## src/rtl/morse_decoder.sv

```systemverilog
// Receive-side Morse decoder: times marks/spaces of a keyed line in dot-unit ticks
// and emits completed characters and word gaps as one-cycle strobes.
//
// state | meaning
// IDLE  | line quiet, waiting for the first mark of a word
// MARK  | tone present, timing the current element
// SPACE | inter-element gap, character still open
// GAP   | character emitted, waiting for a new mark or a word gap
module morse_decoder #(
  parameter int TICK_DIV     = 50000,
  parameter int DASH_MIN     = 2,
  parameter int CHAR_GAP_MIN = 2,
  parameter int WORD_GAP_MIN = 5,
  parameter int MAX_ELEM     = 5
) (
  input  logic                          clk,
  input  logic                          areset,
  input  logic                          key_in,
  output logic                          char_valid,
  output logic [MAX_ELEM-1:0]           char_bits,
  output logic [$clog2(MAX_ELEM+1)-1:0] char_len,
  output logic                          char_err,
  output logic                          word_valid,
  output logic                          busy
);

  localparam int PRE_W = $clog2(TICK_DIV);
  localparam int DUR_W = $clog2(WORD_GAP_MIN + 1);
  localparam int LEN_W = $clog2(MAX_ELEM + 1);

  localparam logic [PRE_W-1:0] PRE_LAST   = PRE_W'(TICK_DIV - 1);
  localparam logic [DUR_W-1:0] DUR_SAT    = DUR_W'(WORD_GAP_MIN);
  localparam logic [DUR_W-1:0] CHAR_LAST  = DUR_W'(CHAR_GAP_MIN - 1);
  localparam logic [DUR_W-1:0] WORD_LAST  = DUR_W'(WORD_GAP_MIN - 1);
  localparam logic [DUR_W:0]   DASH_TICKS = (DUR_W + 1)'(DASH_MIN);
  localparam logic [LEN_W-1:0] LEN_MAX    = LEN_W'(MAX_ELEM);

  typedef enum logic [1:0] {
    IDLE  = 2'd0,
    MARK  = 2'd1,
    SPACE = 2'd2,
    GAP   = 2'd3
  } state_t;

  logic                sync1_q;
  logic                key_s_q;
  logic                key_prev_q;
  logic [PRE_W-1:0]    presc_q, presc_d;
  logic [DUR_W-1:0]    dur_q, dur_d;
  state_t              state_q, state_d;
  logic [MAX_ELEM-1:0] elem_q, elem_d;
  logic [LEN_W-1:0]    len_q, len_d;
  logic                ovf_q, ovf_d;
  logic                char_valid_q, char_valid_d;
  logic [MAX_ELEM-1:0] char_bits_q, char_bits_d;
  logic [LEN_W-1:0]    char_len_q, char_len_d;
  logic                char_err_q, char_err_d;
  logic                word_valid_q, word_valid_d;
  logic                busy_q, busy_d;

  logic             rise;
  logic             fall;
  logic             key_edge;
  logic             wrap;
  logic             tick;
  logic [DUR_W:0]   mark_ticks;
  logic             is_dash;

  assign rise     = key_s_q & ~key_prev_q;
  assign fall     = ~key_s_q & key_prev_q;
  assign key_edge = rise | fall;
  assign wrap     = (presc_q == PRE_LAST);
  assign tick     = wrap & ~key_edge;

  // A tick landing on the falling edge still belongs to the mark, so a mark of
  // exactly DASH_MIN units classifies as a dash even though the edge wins dur.
  assign mark_ticks = {1'b0, dur_q} + {{DUR_W{1'b0}}, wrap};
  assign is_dash    = (mark_ticks >= DASH_TICKS);

  always_comb begin
    presc_d      = (key_edge || wrap) ? '0 : presc_q + PRE_W'(1);
    dur_d        = dur_q;
    state_d      = state_q;
    elem_d       = elem_q;
    len_d        = len_q;
    ovf_d        = ovf_q;
    char_valid_d = 1'b0;
    char_bits_d  = char_bits_q;
    char_len_d   = char_len_q;
    char_err_d   = char_err_q;
    word_valid_d = 1'b0;

    if (key_edge) begin
      dur_d = '0;
    end else if (tick && (dur_q != DUR_SAT)) begin
      dur_d = dur_q + DUR_W'(1);
    end

    case (state_q)
      IDLE: begin
        if (rise) state_d = MARK;
      end
      MARK: begin
        if (fall) begin
          if (len_q < LEN_MAX) begin
            for (int i = 0; i < MAX_ELEM; i++) begin
              if (len_q == LEN_W'(i)) elem_d[i] = is_dash;
            end
            len_d = len_q + LEN_W'(1);
          end else begin
            ovf_d = 1'b1;
          end
          state_d = SPACE;
        end
      end
      SPACE: begin
        if (rise) begin
          state_d = MARK;
        end else if (tick && (dur_q == CHAR_LAST)) begin
          char_valid_d = 1'b1;
          char_bits_d  = elem_q;
          char_len_d   = len_q;
          char_err_d   = ovf_q;
          elem_d       = '0;
          len_d        = '0;
          ovf_d        = 1'b0;
          state_d      = GAP;
        end
      end
      GAP: begin
        if (rise) begin
          state_d = MARK;
        end else if (tick && (dur_q == WORD_LAST)) begin
          word_valid_d = 1'b1;
          state_d      = IDLE;
        end
      end
      default: state_d = IDLE;
    endcase

    busy_d = (state_d != IDLE);
  end

  always_ff @(posedge clk or negedge areset) begin
    if (!areset) begin
      sync1_q      <= 1'b0;
      key_s_q      <= 1'b0;
      key_prev_q   <= 1'b0;
      presc_q      <= '0;
      dur_q        <= '0;
      state_q      <= IDLE;
      elem_q       <= '0;
      len_q        <= '0;
      ovf_q        <= 1'b0;
      char_valid_q <= 1'b0;
      char_bits_q  <= '0;
      char_len_q   <= '0;
      char_err_q   <= 1'b0;
      word_valid_q <= 1'b0;
      busy_q       <= 1'b0;
    end else begin
      sync1_q      <= key_in;
      key_s_q      <= sync1_q;
      key_prev_q   <= key_s_q;
      presc_q      <= presc_d;
      dur_q        <= dur_d;
      state_q      <= state_d;
      elem_q       <= elem_d;
      len_q        <= len_d;
      ovf_q        <= ovf_d;
      char_valid_q <= char_valid_d;
      char_bits_q  <= char_bits_d;
      char_len_q   <= char_len_d;
      char_err_q   <= char_err_d;
      word_valid_q <= word_valid_d;
      busy_q       <= busy_d;
    end
  end

  assign char_valid = char_valid_q;
  assign char_bits  = char_bits_q;
  assign char_len   = char_len_q;
  assign char_err   = char_err_q;
  assign word_valid = word_valid_q;
  assign busy       = busy_q;

endmodule

```

## config.mk

```make
export PLATFORM = ihp-sg13g2
export DESIGN_NAME = morse_decoder
export DESIGN_NICKNAME = d
export VERILOG_FILES = /design/src/rtl/morse_decoder.sv
export SDC_FILE = /design/constraint.sdc
export NUM_CORES = 1
export LEC_CHECK = 0
export BUFFER_PORTS_ARGS = -buffer_cell sg13g2_buf_4
export CORE_MARGIN = 20
export CORE_UTILIZATION = 40
export CTS_CLUSTER_DIAMETER = 30
export DETAILED_ROUTE_END_ITERATION = 8
export GPL_ROUTABILITY_DRIVEN = 0
export GPL_TIMING_DRIVEN = 0
export PLACE_DENSITY = 0.64
export SETUP_SLACK_MARGIN = 0.3
export SKIP_CTS_REPAIR_TIMING = 1
export SLEW_MARGIN = 15
export SYNTH_ARGS = -nofsm -noshare
export SYNTH_HDL_FRONTEND = slang
export SYNTH_SLANG_ARGS = --single-unit
```

## constraint.sdc

```tcl
create_clock -name clk -period 4.1 [get_ports clk]
set_input_delay 0.615 -clock clk [delete_from_list [all_inputs] [get_ports clk]]
set_output_delay 0.615 -clock clk [all_outputs]
set_load 0.01 [all_outputs]
```

Word level (Yosys, flattened, before mapping)
Cells that the tools add are included.
- equality and inequality tests: 21
- muxes and demuxes: 36
- order comparisons: 2
- bitwise gates (word level): 8
- divide/modulo/power cells: 0
- shift-type cells: 0
- multiply operators: 0
- reduce and logical (&&, ||, !) cells: 17
- add/subtract/negate cells: 4
- operator list (operator ; number):
    AND reduction 6 bit ; 5
    2-to-1 mux 5 bit ; 4
    inequality test 2 bit, second input constant ; 10
    2-to-1 mux 3 bit ; 6
    adder 16 x 1 -> 16 bit, second input constant ; 1
    == test 16 bit, second input constant ; 1
    2-to-1 mux 16 bit ; 1
    2-to-1 mux 1 bit ; 15
    2-to-1 mux 2 bit ; 6
    one-hot mux 5 bit (2 select lines) ; 1
    AND reduction 5 bit ; 2
    one-hot mux 2 bit (4 select lines) ; 1
    adder 3 x 1 -> 3 bit, second input constant ; 2
    == test 3 x 1 -> 1 bit, second input constant ; 2
    == test 3 x 2 -> 1 bit, second input constant ; 2
    == test 3 bit, second input constant ; 2
    one-hot mux 3 bit (2 select lines) ; 1
    nonzero test 2 bit ; 3
    adder 3 x 1 -> 4 bit ; 1
    == test 2 bit, second input constant ; 2
    greater-or-equal comparator 4 x 2 -> 1 bit, second input constant ; 1
    inverter 1 bit ; 4
    bitwise AND 1 bit ; 3
    logical AND 1 bit ; 3
    9 further kinds ; 9
- memory bits (read-only): 0
- register bits after elaboration: 45
- memories kept: 0
- bits in latches: 0
- input bits: 3
- RAM bits: 0

Logic depth before layout (Yosys ltp)
Gate-level depths: netlist (run 1).
- word-level depth: 10
- depth in mapped cells: 7
- gate-level depth less buffers: 5

Worst setup path before layout (run 1)
Ideal clock, no wire load.
- path kind: flip-flop to flip-flop
- start: reg presc_q[0]
- end: reg len_q[0]
- setup time: 0.119 ns
- required time: 3.981 ns
- period minus slack after synthesis: 1.281 ns
- cell stages (with the launch flop): 6
- setup slack: 2.819 ns
- buffers on the path: 0
- arrival: 1.162 ns
- path through: dfrbpq_1 -> nand4_1 -> or3_1 -> nor4_2 -> o21ai_1 -> mux2_1
- word-level cells in the longest chain between the ends: 5
- RTL lines (element ; RTL line ; source):
    start: declaration ; 48 ; logic [PRE_W-1:0] presc_q, presc_d;
    start signal: assignment ; 165 ; presc_q <= presc_d;
    == test 16 bit ; 72 ; assign wrap = (presc_q == PRE_LAST);
    bitwise AND 1 bit ; 73 ; assign tick = wrap & ~key_edge;
    logical AND 1 bit ; 119 ; end else if (tick && (dur_q == CHAR_LAST)) begin
    inequality test 2 bit (no line) ; n/a ;
    AND reduction 5 bit (no line) ; n/a ;
    end signal: assignment ; 169 ; len_q <= len_d;
    end: declaration ; 52 ; logic [LEN_W-1:0] len_q, len_d;
Every way passes these cells.
A chain may end at the register's enable or synchronous reset.

Final worst setup path (run 1)
- start: reg presc_q[0]
- end: reg presc_q[7]
- word-level cells in the longest chain between the ends: 3
- elaborated cells between the ends (all ways): 4
- RTL lines (element ; RTL line ; source):
    parallel branches: the longest is 2 deep, another holds adder 16 x 1 -> 16 bit ; n/a ;
    2-to-1 mux 16 bit (*) ; 81 ; presc_d = (key_edge || wrap) ? '0 : presc_q + PRE_W'(1);
    via presc_d[7] ; 48 ;
Mark *: on every way through the listed nets, which the timed path passes.

==> summary.md, run 1 <==
| Metric | Value |
|---|---|
| Compound-cell area share of the yosys netlist | `5.509%` |
| Critical Path End Type | `flip-flop` |
| GRT Metal2 Usage | `10.45%` |
| Worst path arrival time | `1860 ps` |
| Synth top area share | `58.72%` |
| RSZ-0062 raised after global routing | `no` |
| Run status | `finished, final reports clean` |
| Largest net degree at the start of global routing | `9` |
| Reg clk slew, reported paths | `40 ps` |
| FMAX | `574.1 MHz` |
| CTS tree | `built` |
| Path category of the worst min-delay check | `reg2reg` |
| Unique masters post-synth | `28` |
| Relative slew slack | `84.73%` |
| Global routing Metal3 resource utilization | `7.232%` |
| Vias | `1428` |
| Design Power | `908.0 uW` |
| Avg WL per Cell | `23.64 um` |
| Seq cells post-synth | `45` |
| Cell area after layout | `0.004184 mm^2` |
| Crit path required time | `4220 ps` |
| Die height | `136.9 um` |
| Mapped Area | `0.003754 mm^2` |
| Clock buffer count from CTS | `9` |
| Post-synth net total | `194` |
| Placed inst area | `0.004037 mm^2` |
| Post-route insts no fill | `228` |
| DRC | `0` |
| H-tree depth | `3` |
| ANT cells | `0` |
| Final hold violations | `0` |
| Mux contribution to synthesized area | `6.767%` |
| Die X | `136.9 um` |
| Lkg Pwr | `0.3048 uW` |
| Crit-path max FO | `8` |
| Post-synth top cells | `dfrbpq_1, nor2_1, o21ai_1, mux2_1, nand2_1` |
| YS warnings | `1` |
| Vias in the first global route | `1488` |
| Max-fanout violation count | `0` |
| HPWL Detailed | `3983 um` |
| Dpl cells | `216` |
| Crit Path Class | `reg2reg` |
| Die area | `0.01873 mm^2` |
| Fin Setup TNS | `0 ps` |
| Core area | `0.008753 mm^2` |
| Initial antenna violation count | `0` |
| Share of layout cells above drive strength 1 | `12.72%` |
| Synth top area cells | `dfrbpq_1, mux2_1, nor2_1, o21ai_1, xor2_1` |
| Post-route ant nets | `0` |
| Initial DRC count | `51` |
| PwrDens | `217.0 mW/mm^2` |
| TritonRoute pass-1 iters | `4` |
| IO Pins | `15` |
| Fin nets | `230` |
| GR peak layer | `Metal2` |
| Final WS setup | `2358 ps` |
| Post-Synthesis Cells | `191` |
| CTS Sinks | `45` |
| Metal4 Usage GRT | `0%` |
| Slew @ Worst Pin | `382.8 ps` |
| IO Port Bufs | `14` |
| Initial Utilization | `42.89%` |
| CP Launch Type | `flip-flop` |
| Gr ovfl total | `0` |
| Dpl ws | `2338 ps` |
| Peak VDD IR | `2.626 mV` |
| Simple-gate share of the synthesized area | `21.17%` |
| CTS max path bufs | `2` |
| Via-to-Cell Ratio | `6.263` |
| Synth Area per Inst | `19.65 um^2` |
| Sequential-to-total area share from yosys stat | `58.72%` |
| Fillers | `508` |
| Worst clock skew | `4.986 ps` |
| Final slew viol count | `0` |
| Max_cap viols | `0` |
| Tap cells | `0` |
| # setup viols final | `0` |
| Yosys top cell by area | `dfrbpq_1` |
| FP Rows | `24` |
| Largest family of logic cells by synthesized area | `simple AND/OR/NAND/NOR gates` |
| Clock Latency Late Sink | `240 ps` |
| Total track usage | `4.326%` |
| Layout area overhead | `11.45%` |
| Fin crit period | `1742 ps` |
| Most numerous cell in the Yosys netlist | `dfrbpq_1` |
| XOR/XNOR share of the synthesized area | `6.573%` |
| Detailed Route WL | `5389 um` |
| First-pass GRT wire length | `8935 um` |
| Post-synth top flop | `dfrbpq_1` |
| Crit share post-route | `42.49%` |
| Root Driver | `buf_4` |
-- layout make-up --
type / count / area, um^2 / share of cell area [%]
flip-flops and latches: 45 / 2205 / 52.69
multi-input cells: 140 / 1502 / 35.91
repair buffers: 25 / 283.0 / 6.765
clock buffers: 9 / 130.6 / 3.122
plain buffers: 3 / 30.84 / 0.7372
clock inverters: 3 / 16.33 / 0.3903
inverters: 3 / 16.33 / 0.3903
-- critical path, cell delays in order (launching register included) --
cell      delay (ps)
dfrbpq_1         250
nand4_1          210
nor4_1           350
nand2_1          230
nand2_1          190
buf_4            140
buf_1            170
nor2_1            80
-- final timing paths --
path / startpoint / end / slack (ps) / cells past startpoint
max: presc_q[0] / presc_q[7] / 2360 / 7
min reg2reg: sync1_q / key_s_q / 200 / 0
min in group asynchronous: areset / word_valid / 690 / 2
max reg2reg: presc_q[0] / presc_q[7] / 2360 / 7
min: sync1_q / key_s_q / 200 / 0
max in group asynchronous: areset / char_bits[0] / 2900 / 4
-- power by group --
part / internal [uW] / total, uW / switching, uW
Combinational: 31.7 / 75.4 / 43.7
Sequential: 629 / 652 / 23.3
Clock: 82.8 / 180 / 97.4
-- per-stage QoR --
| step | hold slack [ps] | util [%] |
|---|---|---|
| finish | 196.8 | 47.80 |
| global route | 205.2 | 47.80 |
| CTS | 197.5 | 47.80 |
| detailed placement | 185.0 | 46.12 |
| global placement | 184.3 | 45.21 |
| floorplan | 183.6 | - |
-- per-layer routing --
metal	share of wire, %	wire [um]	vias up
Metal4	0.93	50	2
Metal3	46	2489	11
Metal2	52	2828	637
Metal5	0.41	22	-
Metal1	-	-	778
-- cells in the final DEF, fill, tap and decap left out, types with 2 or more instances in the layout --
cell	count
inv_1	6
nor2b_1	2
or2_1	4
buf_4	24
nand2b_1	6
and4_1	2
nor4_1	3
mux2_1	14
xnor2_1	7
buf_1	12
xor2_1	10
or3_1	2
nor2_1	28
nand3_1	8
nand4_1	8
o21ai_1	18
dfrbpq_1	45
nand3b_1	2
a21oi_1	2
nand2_1	13
nor4_2	2
nor3_1	4
-- sequential cells by signal, summed over array words and instances, names as in the netlist, 2 cells and up --
signal	flops
state_q	2
len_q	3
elem_q	5
presc_q	16
dur_q	3
char_bits	5
char_len	3
-- kinds of logic after synthesis --
group / Yosys count
DFF: 45
and+or+nand+nor: 87
xor gates and xnor gates: 17
muxes: 14
buffers and inverters: 6
AOI/OAI and AO/OA: 22
Note: power is estimated with default switching activity, not from simulation.
==> inputs of run 2 (changes only) <==
==> constraint.sdc (replaced) <==
create_clock -name clk -period 1.8 [get_ports clk]
set_input_delay 0.27 -clock clk [delete_from_list [all_inputs] [get_ports clk]]
set_output_delay 0.27 -clock clk [all_outputs]
set_load 0.01 [all_outputs]
==> run 2 against run 1 <==
Die area is the same. Critical path depth grew 1. Sequential share of layout area shrank 0.86 points. Global-route usage is the same. Wire length grew 2.6%. Flip-flop and latch count is the same. Largest cell class unchanged.
==> summary.md, run 2 (synthesis results as in run 1) <==
| Metric | Value |
|---|---|
| Run status | `finished, final reports clean` |
| Vias in the first global route | `1488 (unchanged)` |
| First-pass GRT wire length | `8935 um (unchanged)` |
| Die area | `0.01873 mm^2 (unchanged)` |
| Reg clk slew, reported paths | `40 ps (about the same)` |
| Crit Path Class | `reg2reg` |
| Die height | `136.9 um (unchanged)` |
| Largest net degree at the start of global routing | `9 (unchanged)` |
| Max_cap viols | `0 (unchanged)` |
| TritonRoute pass-1 iters | `4 (unchanged)` |
| Post-route insts no fill | `232 (+1.8%)` |
| H-tree depth | `3 (unchanged)` |
| Relative slew slack | `86.86% (+2.1 points)` |
| Crit share post-route | `79.96% (+37 points)` |
| Final slew viol count | `0 (unchanged)` |
| Clock buffer count from CTS | `9 (unchanged)` |
| Share of layout cells above drive strength 1 | `16.81% (+4.1 points)` |
| Worst path arrival time | `1560 ps (-300 ps)` |
| Fillers | `504 (-0.79%)` |
| Detailed Route WL | `5528 um (+2.6%)` |
| Switching Power | `374.7 uW (+130%)` |
| Fin nets | `234 (+1.7%)` |
| PwrDens | `485.7 mW/mm^2 (+120%)` |
| Initial DRC count | `54 (+5.9%)` |
| Crit path required time | `1920 ps (-2300 ps)` |
| # setup viols final | `0 (unchanged)` |
| Initial Utilization | `42.89% (unchanged)` |
| Final WS setup | `360.8 ps (-1997 ps)` |
| Tap cells | `0 (unchanged)` |
| Layout area overhead | `13.58%` |
| Switching Fraction | `18.09% (about the same)` |
| DRC | `0 (unchanged)` |
| CTS Sinks | `45 (unchanged)` |
| P_int | `1696 uW (+130%)` |
| Die X | `136.9 um (unchanged)` |
| Peak VDD IR | `5.777 mV (+120%)` |
| Clock power frac | `19.9% (about the same)` |
| Critical Path End Type | `flip-flop` |
| Share of total power in sequential cells | `71.8% (about the same)` |
| Clock Latency Late Sink | `240 ps (about the same)` |
| CTS max path bufs | `2 (unchanged)` |
| Commonest cells after routing, fill and taps aside | `dfrbpq_1, nor2_1, buf_4` |
| Reg2reg setup slack | `360 ps (-2000 ps)` |
| CP Cell Sequence | `nand4_1 -> buf_1 -> or3_1 -> or4_1 -> buf_2 -> buf_2 -> buf_4 -> mux2_1` |
| CTS tree | `built` |
| RSZ-0062 raised after global routing | `no` |
| HPWL Detailed | `3983 um (unchanged)` |
| Fin crit period | `1439 ps (-302.8 ps)` |
| Final hold violations | `0 (unchanged)` |
| CP max-delay cell | `nand4_1` |
| Avg WL per Cell | `23.83 um (+0.81%)` |
| CP Launch Type | `flip-flop` |
| Total track usage | `4.326% (unchanged)` |
| Gr ovfl total | `0 (unchanged)` |
| Core area | `0.008753 mm^2 (unchanged)` |
| Root Driver | `buf_4` |
| Slew @ Worst Pin | `329.4 ps (-53.44 ps)` |
| Dpl cells | `216 (unchanged)` |
| Max incr delay on CP | `210 ps (-140 ps)` |
| Initial antenna violation count | `0 (unchanged)` |
| Post-route ant nets | `0 (unchanged)` |
| Dpl ws | `38.09 ps (-2300 ps)` |
| Via-to-Cell Ratio | `6.306 (+0.68%)` |
| IO Port Bufs | `14 (unchanged)` |
| CP most frequent cell | `buf_2` |
| ANT cells | `0 (unchanged)` |
| Worst clock skew | `4.992 ps (+0.005940 ps)` |
| Lkg Pwr | `0.3008 uW (-1.3%)` |
| Vias | `1463 (+2.5%)` |
| FMAX | `694.8 MHz (+21%)` |
| FP Rows | `24 (unchanged)` |
| Largest Register | `presc_q` |
| Fin Setup TNS | `0 ps (unchanged)` |
| Commonest non-fill, non-tap cell in the layout | `dfrbpq_1` |
| Crit-path max FO | `8 (unchanged)` |
| Comb pwr share | `8.3% (about the same)` |
| Max FFs per register | `16 (unchanged)` |
| Path category of the worst min-delay check | `in2reg` |
| IO Pins | `15 (unchanged)` |
| Max-fanout violation count | `0 (unchanged)` |
run 2: path summary, 6_finish.rpt:
path                            startpoint      endpoint  cells past startpoint
worst max register to register  presc_q[3]  char_bits[1]                      8
worst min register to register     sync1_q       key_s_q                      0
worst max-delay path            presc_q[3]  char_bits[1]                      8
max in group asynchronous           areset  char_bits[0]                      4
worst min-delay path                key_in       sync1_q                      1
min in group asynchronous           areset    word_valid                      2
run 2: metal layers:
layer | GRT usage [%] | routed length [um]
Metal4 | 0 | 78
Metal5 | 0 | 0
Metal3 | 7.232 | 2543
Metal2 | 10.45 | 2906
run 2: area by class of cell:
cell class              instances  area [um^2]  share of cell area, %
clock buffers                   9        130.6                  3.064
flip-flops and latches         45         2210                  51.83
inverters                       3        16.33                 0.3830
clock inverters                 3        16.33                 0.3830
repair buffers                 29        326.6                  7.660
multi-input cells             140         1531                  35.91
plain buffers                   3        32.66                 0.7660
run 2: metrics by stage:
| step | total power (uW) | util (%) | cell area, um^2 | hold slack, ps |
|---|---|---|---|---|
| global placement | 1664 | 45.21 | 3957 | 184.3 |
| detailed placement | 1674 | 46.12 | 4037 | 185.0 |
| global route | 2154 | 48.71 | 4264 | 85.89 |
| CTS | 2081 | 47.80 | 4184 | 108.8 |
| floorplan | 1611 | - | 3754 | 183.6 |
| finish | 2071 | 48.71 | 4264 | 118.4 |
run 2: critical path: cells and delay by family, from the launching register on:
family / cells / cell delay [ps]
and+or+nand+nor: 3 / 570
buffers and inverters: 4 / 410
DFF: 1 / 200
muxes: 1 / 140
run 2: power by group through the flow:
stage | clock network, uW | logic (uW) | registers [uW]
CTS | 424 | 173 | 1480
global route | 463 | 195 | 1500
finish | 412 | 172 | 1490
global placement | 0 | 163 | 1500
floorplan | 0 | 122 | 1490
detailed placement | 0 | 172 | 1500
==> inputs of run 3 (changes only) <==
==> constraint.sdc (replaced) <==
create_clock -name clk -period 1.47 [get_ports clk]
set_input_delay 0.2205 -clock clk [delete_from_list [all_inputs] [get_ports clk]]
set_output_delay 0.2205 -clock clk [all_outputs]
set_load 0.01 [all_outputs]
==> run 3 against run 2 <==
Total power rose by 26%. Utilization rose by 5.4 points. Die area did not move. Via count rose by 12%. Sequential power rose by 22%. Wire length rose by 15%. Register-to-register slack got worse by 250 ps. Worst hold slack got worse by 50 ps. Final area rose by 11%. First-iteration DRC count rose by 61%. Combinational power rose by 44%. Critical path type unchanged. Largest power group unchanged.
==> summary.md, run 3 (synthesis results as in run 1) <==
| Metric | Value |
|---|---|
| Max-fanout violation count | `0 (unchanged)` |
| Largest Register | `presc_q` |
| Comb pwr share | `9.5% (+1.2 points)` |
| Path category of the worst min-delay check | `in2reg` |
| Clock Latency Late Sink | `230 ps (about the same)` |
| Tap cells | `0 (unchanged)` |
| Initial DRC count | `87 (+61%)` |
| Crit-path max FO | `8 (unchanged)` |
| Slew @ Worst Pin | `323.9 ps (-5.437 ps)` |
| TritonRoute pass-1 iters | `4 (unchanged)` |
| Core area | `0.008753 mm^2 (unchanged)` |
| Share of layout cells above drive strength 1 | `19.10% (+2.3 points)` |
| Crit path required time | `1590 ps (-330 ps)` |
| CTS max path bufs | `2 (unchanged)` |
| Initial Utilization | `42.89% (unchanged)` |
| Reg2reg setup slack | `110 ps (-250 ps)` |
| Share of total power in sequential cells | `69.7% (-2.1 points)` |
| Commonest cells after routing, fill and taps aside | `buf_1, dfrbpq_1, nor2_1` |
| IO Pins | `15 (unchanged)` |
| Placed inst area | `0.004048 mm^2 (+0.27%)` |
| Final slew viol count | `0 (unchanged)` |
| Largest net degree at the start of global routing | `9 (unchanged)` |
| RSZ-0062 raised after global routing | `yes` |
| Die height | `136.9 um (unchanged)` |
| PwrDens | `551.0 mW/mm^2 (+13%)` |
| Fin crit period | `1355 ps (-83.81 ps)` |
| CP Launch Type | `flip-flop` |
| Post-route ant nets | `0 (unchanged)` |
| Max FFs per register | `16 (unchanged)` |
| CTS Sinks | `45 (unchanged)` |
| Final WS setup | `114.6 ps (-246.2 ps)` |
| Crit-path leading delay family | `simple AND/OR/NAND/NOR gates` |
| Vias | `1641 (+12%)` |
| CP max-delay cell | `nand4_1` |
| GRT Metal2 Usage | `10.13% (-0.32 points)` |
| Vias in the first global route | `1506 (+1.2%)` |
| FMAX | `737.8 MHz (+6.2%)` |
| First-pass GRT wire length | `9086 um (+1.7%)` |
| RR Endpoint | `char_bits[4]` |
| Switching Fraction | `18.14% (+0.050 points)` |
| Crit share post-route | `92.21% (+12 points)` |
| Fin nets | `265 (+13%)` |
| IO Port Bufs | `14 (unchanged)` |
| CP bufs+invs | `3 (-1)` |
| Worst path arrival time | `1470 ps (-90 ps)` |
| HPWL Detailed | `4130 um (+3.7%)` |
| Worst clock skew | `6.151 ps (+1.159 ps)` |
| Reg clk slew, reported paths | `50 ps (about the same)` |
| Total track usage | `4.316% (-0.011 points)` |
| Run status | `finished, final reports clean` |
| Critical path launch point | `presc_q[0]` |
| Global routing Metal3 resource utilization | `7.435% (+0.20 points)` |
| Crit Path Class | `reg2reg` |
| Clock power frac | `20.8% (+0.9 points)` |
| # setup viols final | `0 (unchanged)` |
| Max incr delay on CP | `220 ps (about the same)` |
| Dpl cells | `216 (unchanged)` |
| Post-route insts no fill | `267 (+15%)` |
| Layout area overhead | `26.15%` |
| Critical Path End Type | `flip-flop` |
| Final hold violations | `0 (unchanged)` |
| Relative slew slack | `87.08% (+0.22 points)` |
| Switching Power | `473.4 uW (+26%)` |
| P_int | `2136 uW (+26%)` |
| CTS tree | `built` |
| Initial antenna violation count | `0 (unchanged)` |
| CP Cell Sequence | `nand4_1 -> or3_1 -> or4_1 -> buf_8 -> buf_16 -> buf_16 -> mux2_1` |
| Worst setup path end | `char_bits[4]` |
| CP most frequent cell | `buf_16` |
| Lkg Pwr | `0.2810 uW (-6.6%)` |
| Hold Slack | `68.35 ps (-50.02 ps)` |
| ANT cells | `0 (unchanged)` |
| Peak VDD IR | `3.730 mV (-35%)` |
| DRC | `0 (unchanged)` |
| Gr ovfl total | `0 (unchanged)` |
| Dpl ws | `-204.1 ps (-242.2 ps)` |
| Cell area after layout | `0.004736 mm^2 (+11%)` |
| H-tree depth | `3 (unchanged)` |
| R2R depth | `7 (-1)` |
| FP Rows | `24 (unchanged)` |
| Avg WL per Cell | `23.78 um (-0.22%)` |
| Die X | `136.9 um (unchanged)` |
| Commonest non-fill, non-tap cell in the layout | `buf_1` |
| Design Power | `2609 uW (+26%)` |
| Die area | `0.01873 mm^2 (unchanged)` |
| Clock buffer count from CTS | `9 (unchanged)` |
| WP depth | `7 (-1)` |
| Root Driver | `buf_4` |
| RR Startpoint | `presc_q[0]` |
| Max_cap viols | `0 (unchanged)` |
| Via-to-Cell Ratio | `6.146 (-2.5%)` |
| Detailed Route WL | `6348 um (+15%)` |
| GR peak layer | `Metal2` |
| Metal4 Usage GRT | `0% (unchanged)` |
==> run 3: cell count changes in the layout (fill, tap and decap cells not counted) <==
cell	before	now
buf_8	0	3
buf_4	26	25
buf_1	13	41
nand2_2	2	3
buf_2	2	3
nand2_1	11	10
dfrbpq_1	42	40
nor3_2	0	2
buf_16	0	4
nor3_1	4	2
dfrbpq_2	3	5
==> run 3: worst min-delay path by stage <==
stage,startpoint,depth (start not counted),endpoint
3_5_place_dp,sync1_q,0,key_s_q
3_3_place_gp,sync1_q,0,key_s_q
4_1_cts,key_in,1,sync1_q
6_report,key_in,1,sync1_q
2_1_floorplan,sync1_q,0,key_s_q
5_1_grt,key_in,1,sync1_q
==> run 3: layer usage <==
layer | vias to the layer above | wire length, um
Metal1 | 854 | -
Metal2 | 763 | 3474
Metal3 | 24 | 2767
Metal4 | 0 | 106
Metal5 | - | 0
==> run 3: power groups by stage <==
stage	combinational, uW	sequential (uW)	clock [uW]
floorplan	149	1830	0
finish	248	1820	542
CTS	210	1820	554
detailed placement	210	1840	0
global placement	199	1840	0
global route	278	1820	616
==> run 3: layout make-up <==
| cell class | instances | area (um^2) |
|---|---|---|
| fill | 476 | 4017 |
| buffer | 3 | 92.53 |
| inverter | 3 | 16.33 |
| clock inverter | 3 | 16.33 |
| sequential | 45 | 2214 |
| clock buffer | 13 | 159.7 |
| timing repair buffer | 60 | 687.7 |
| multi-input combinational | 140 | 1550 |
==> run 3: stage by stage <==
step                      TNS [ps]  util [%]
final                            0     54.10
after global routing             0     54.10
after CTS                    -1874     48.26
after global placement           0     45.34
after floorplan                  0         -
after detailed placement     -1701     46.25
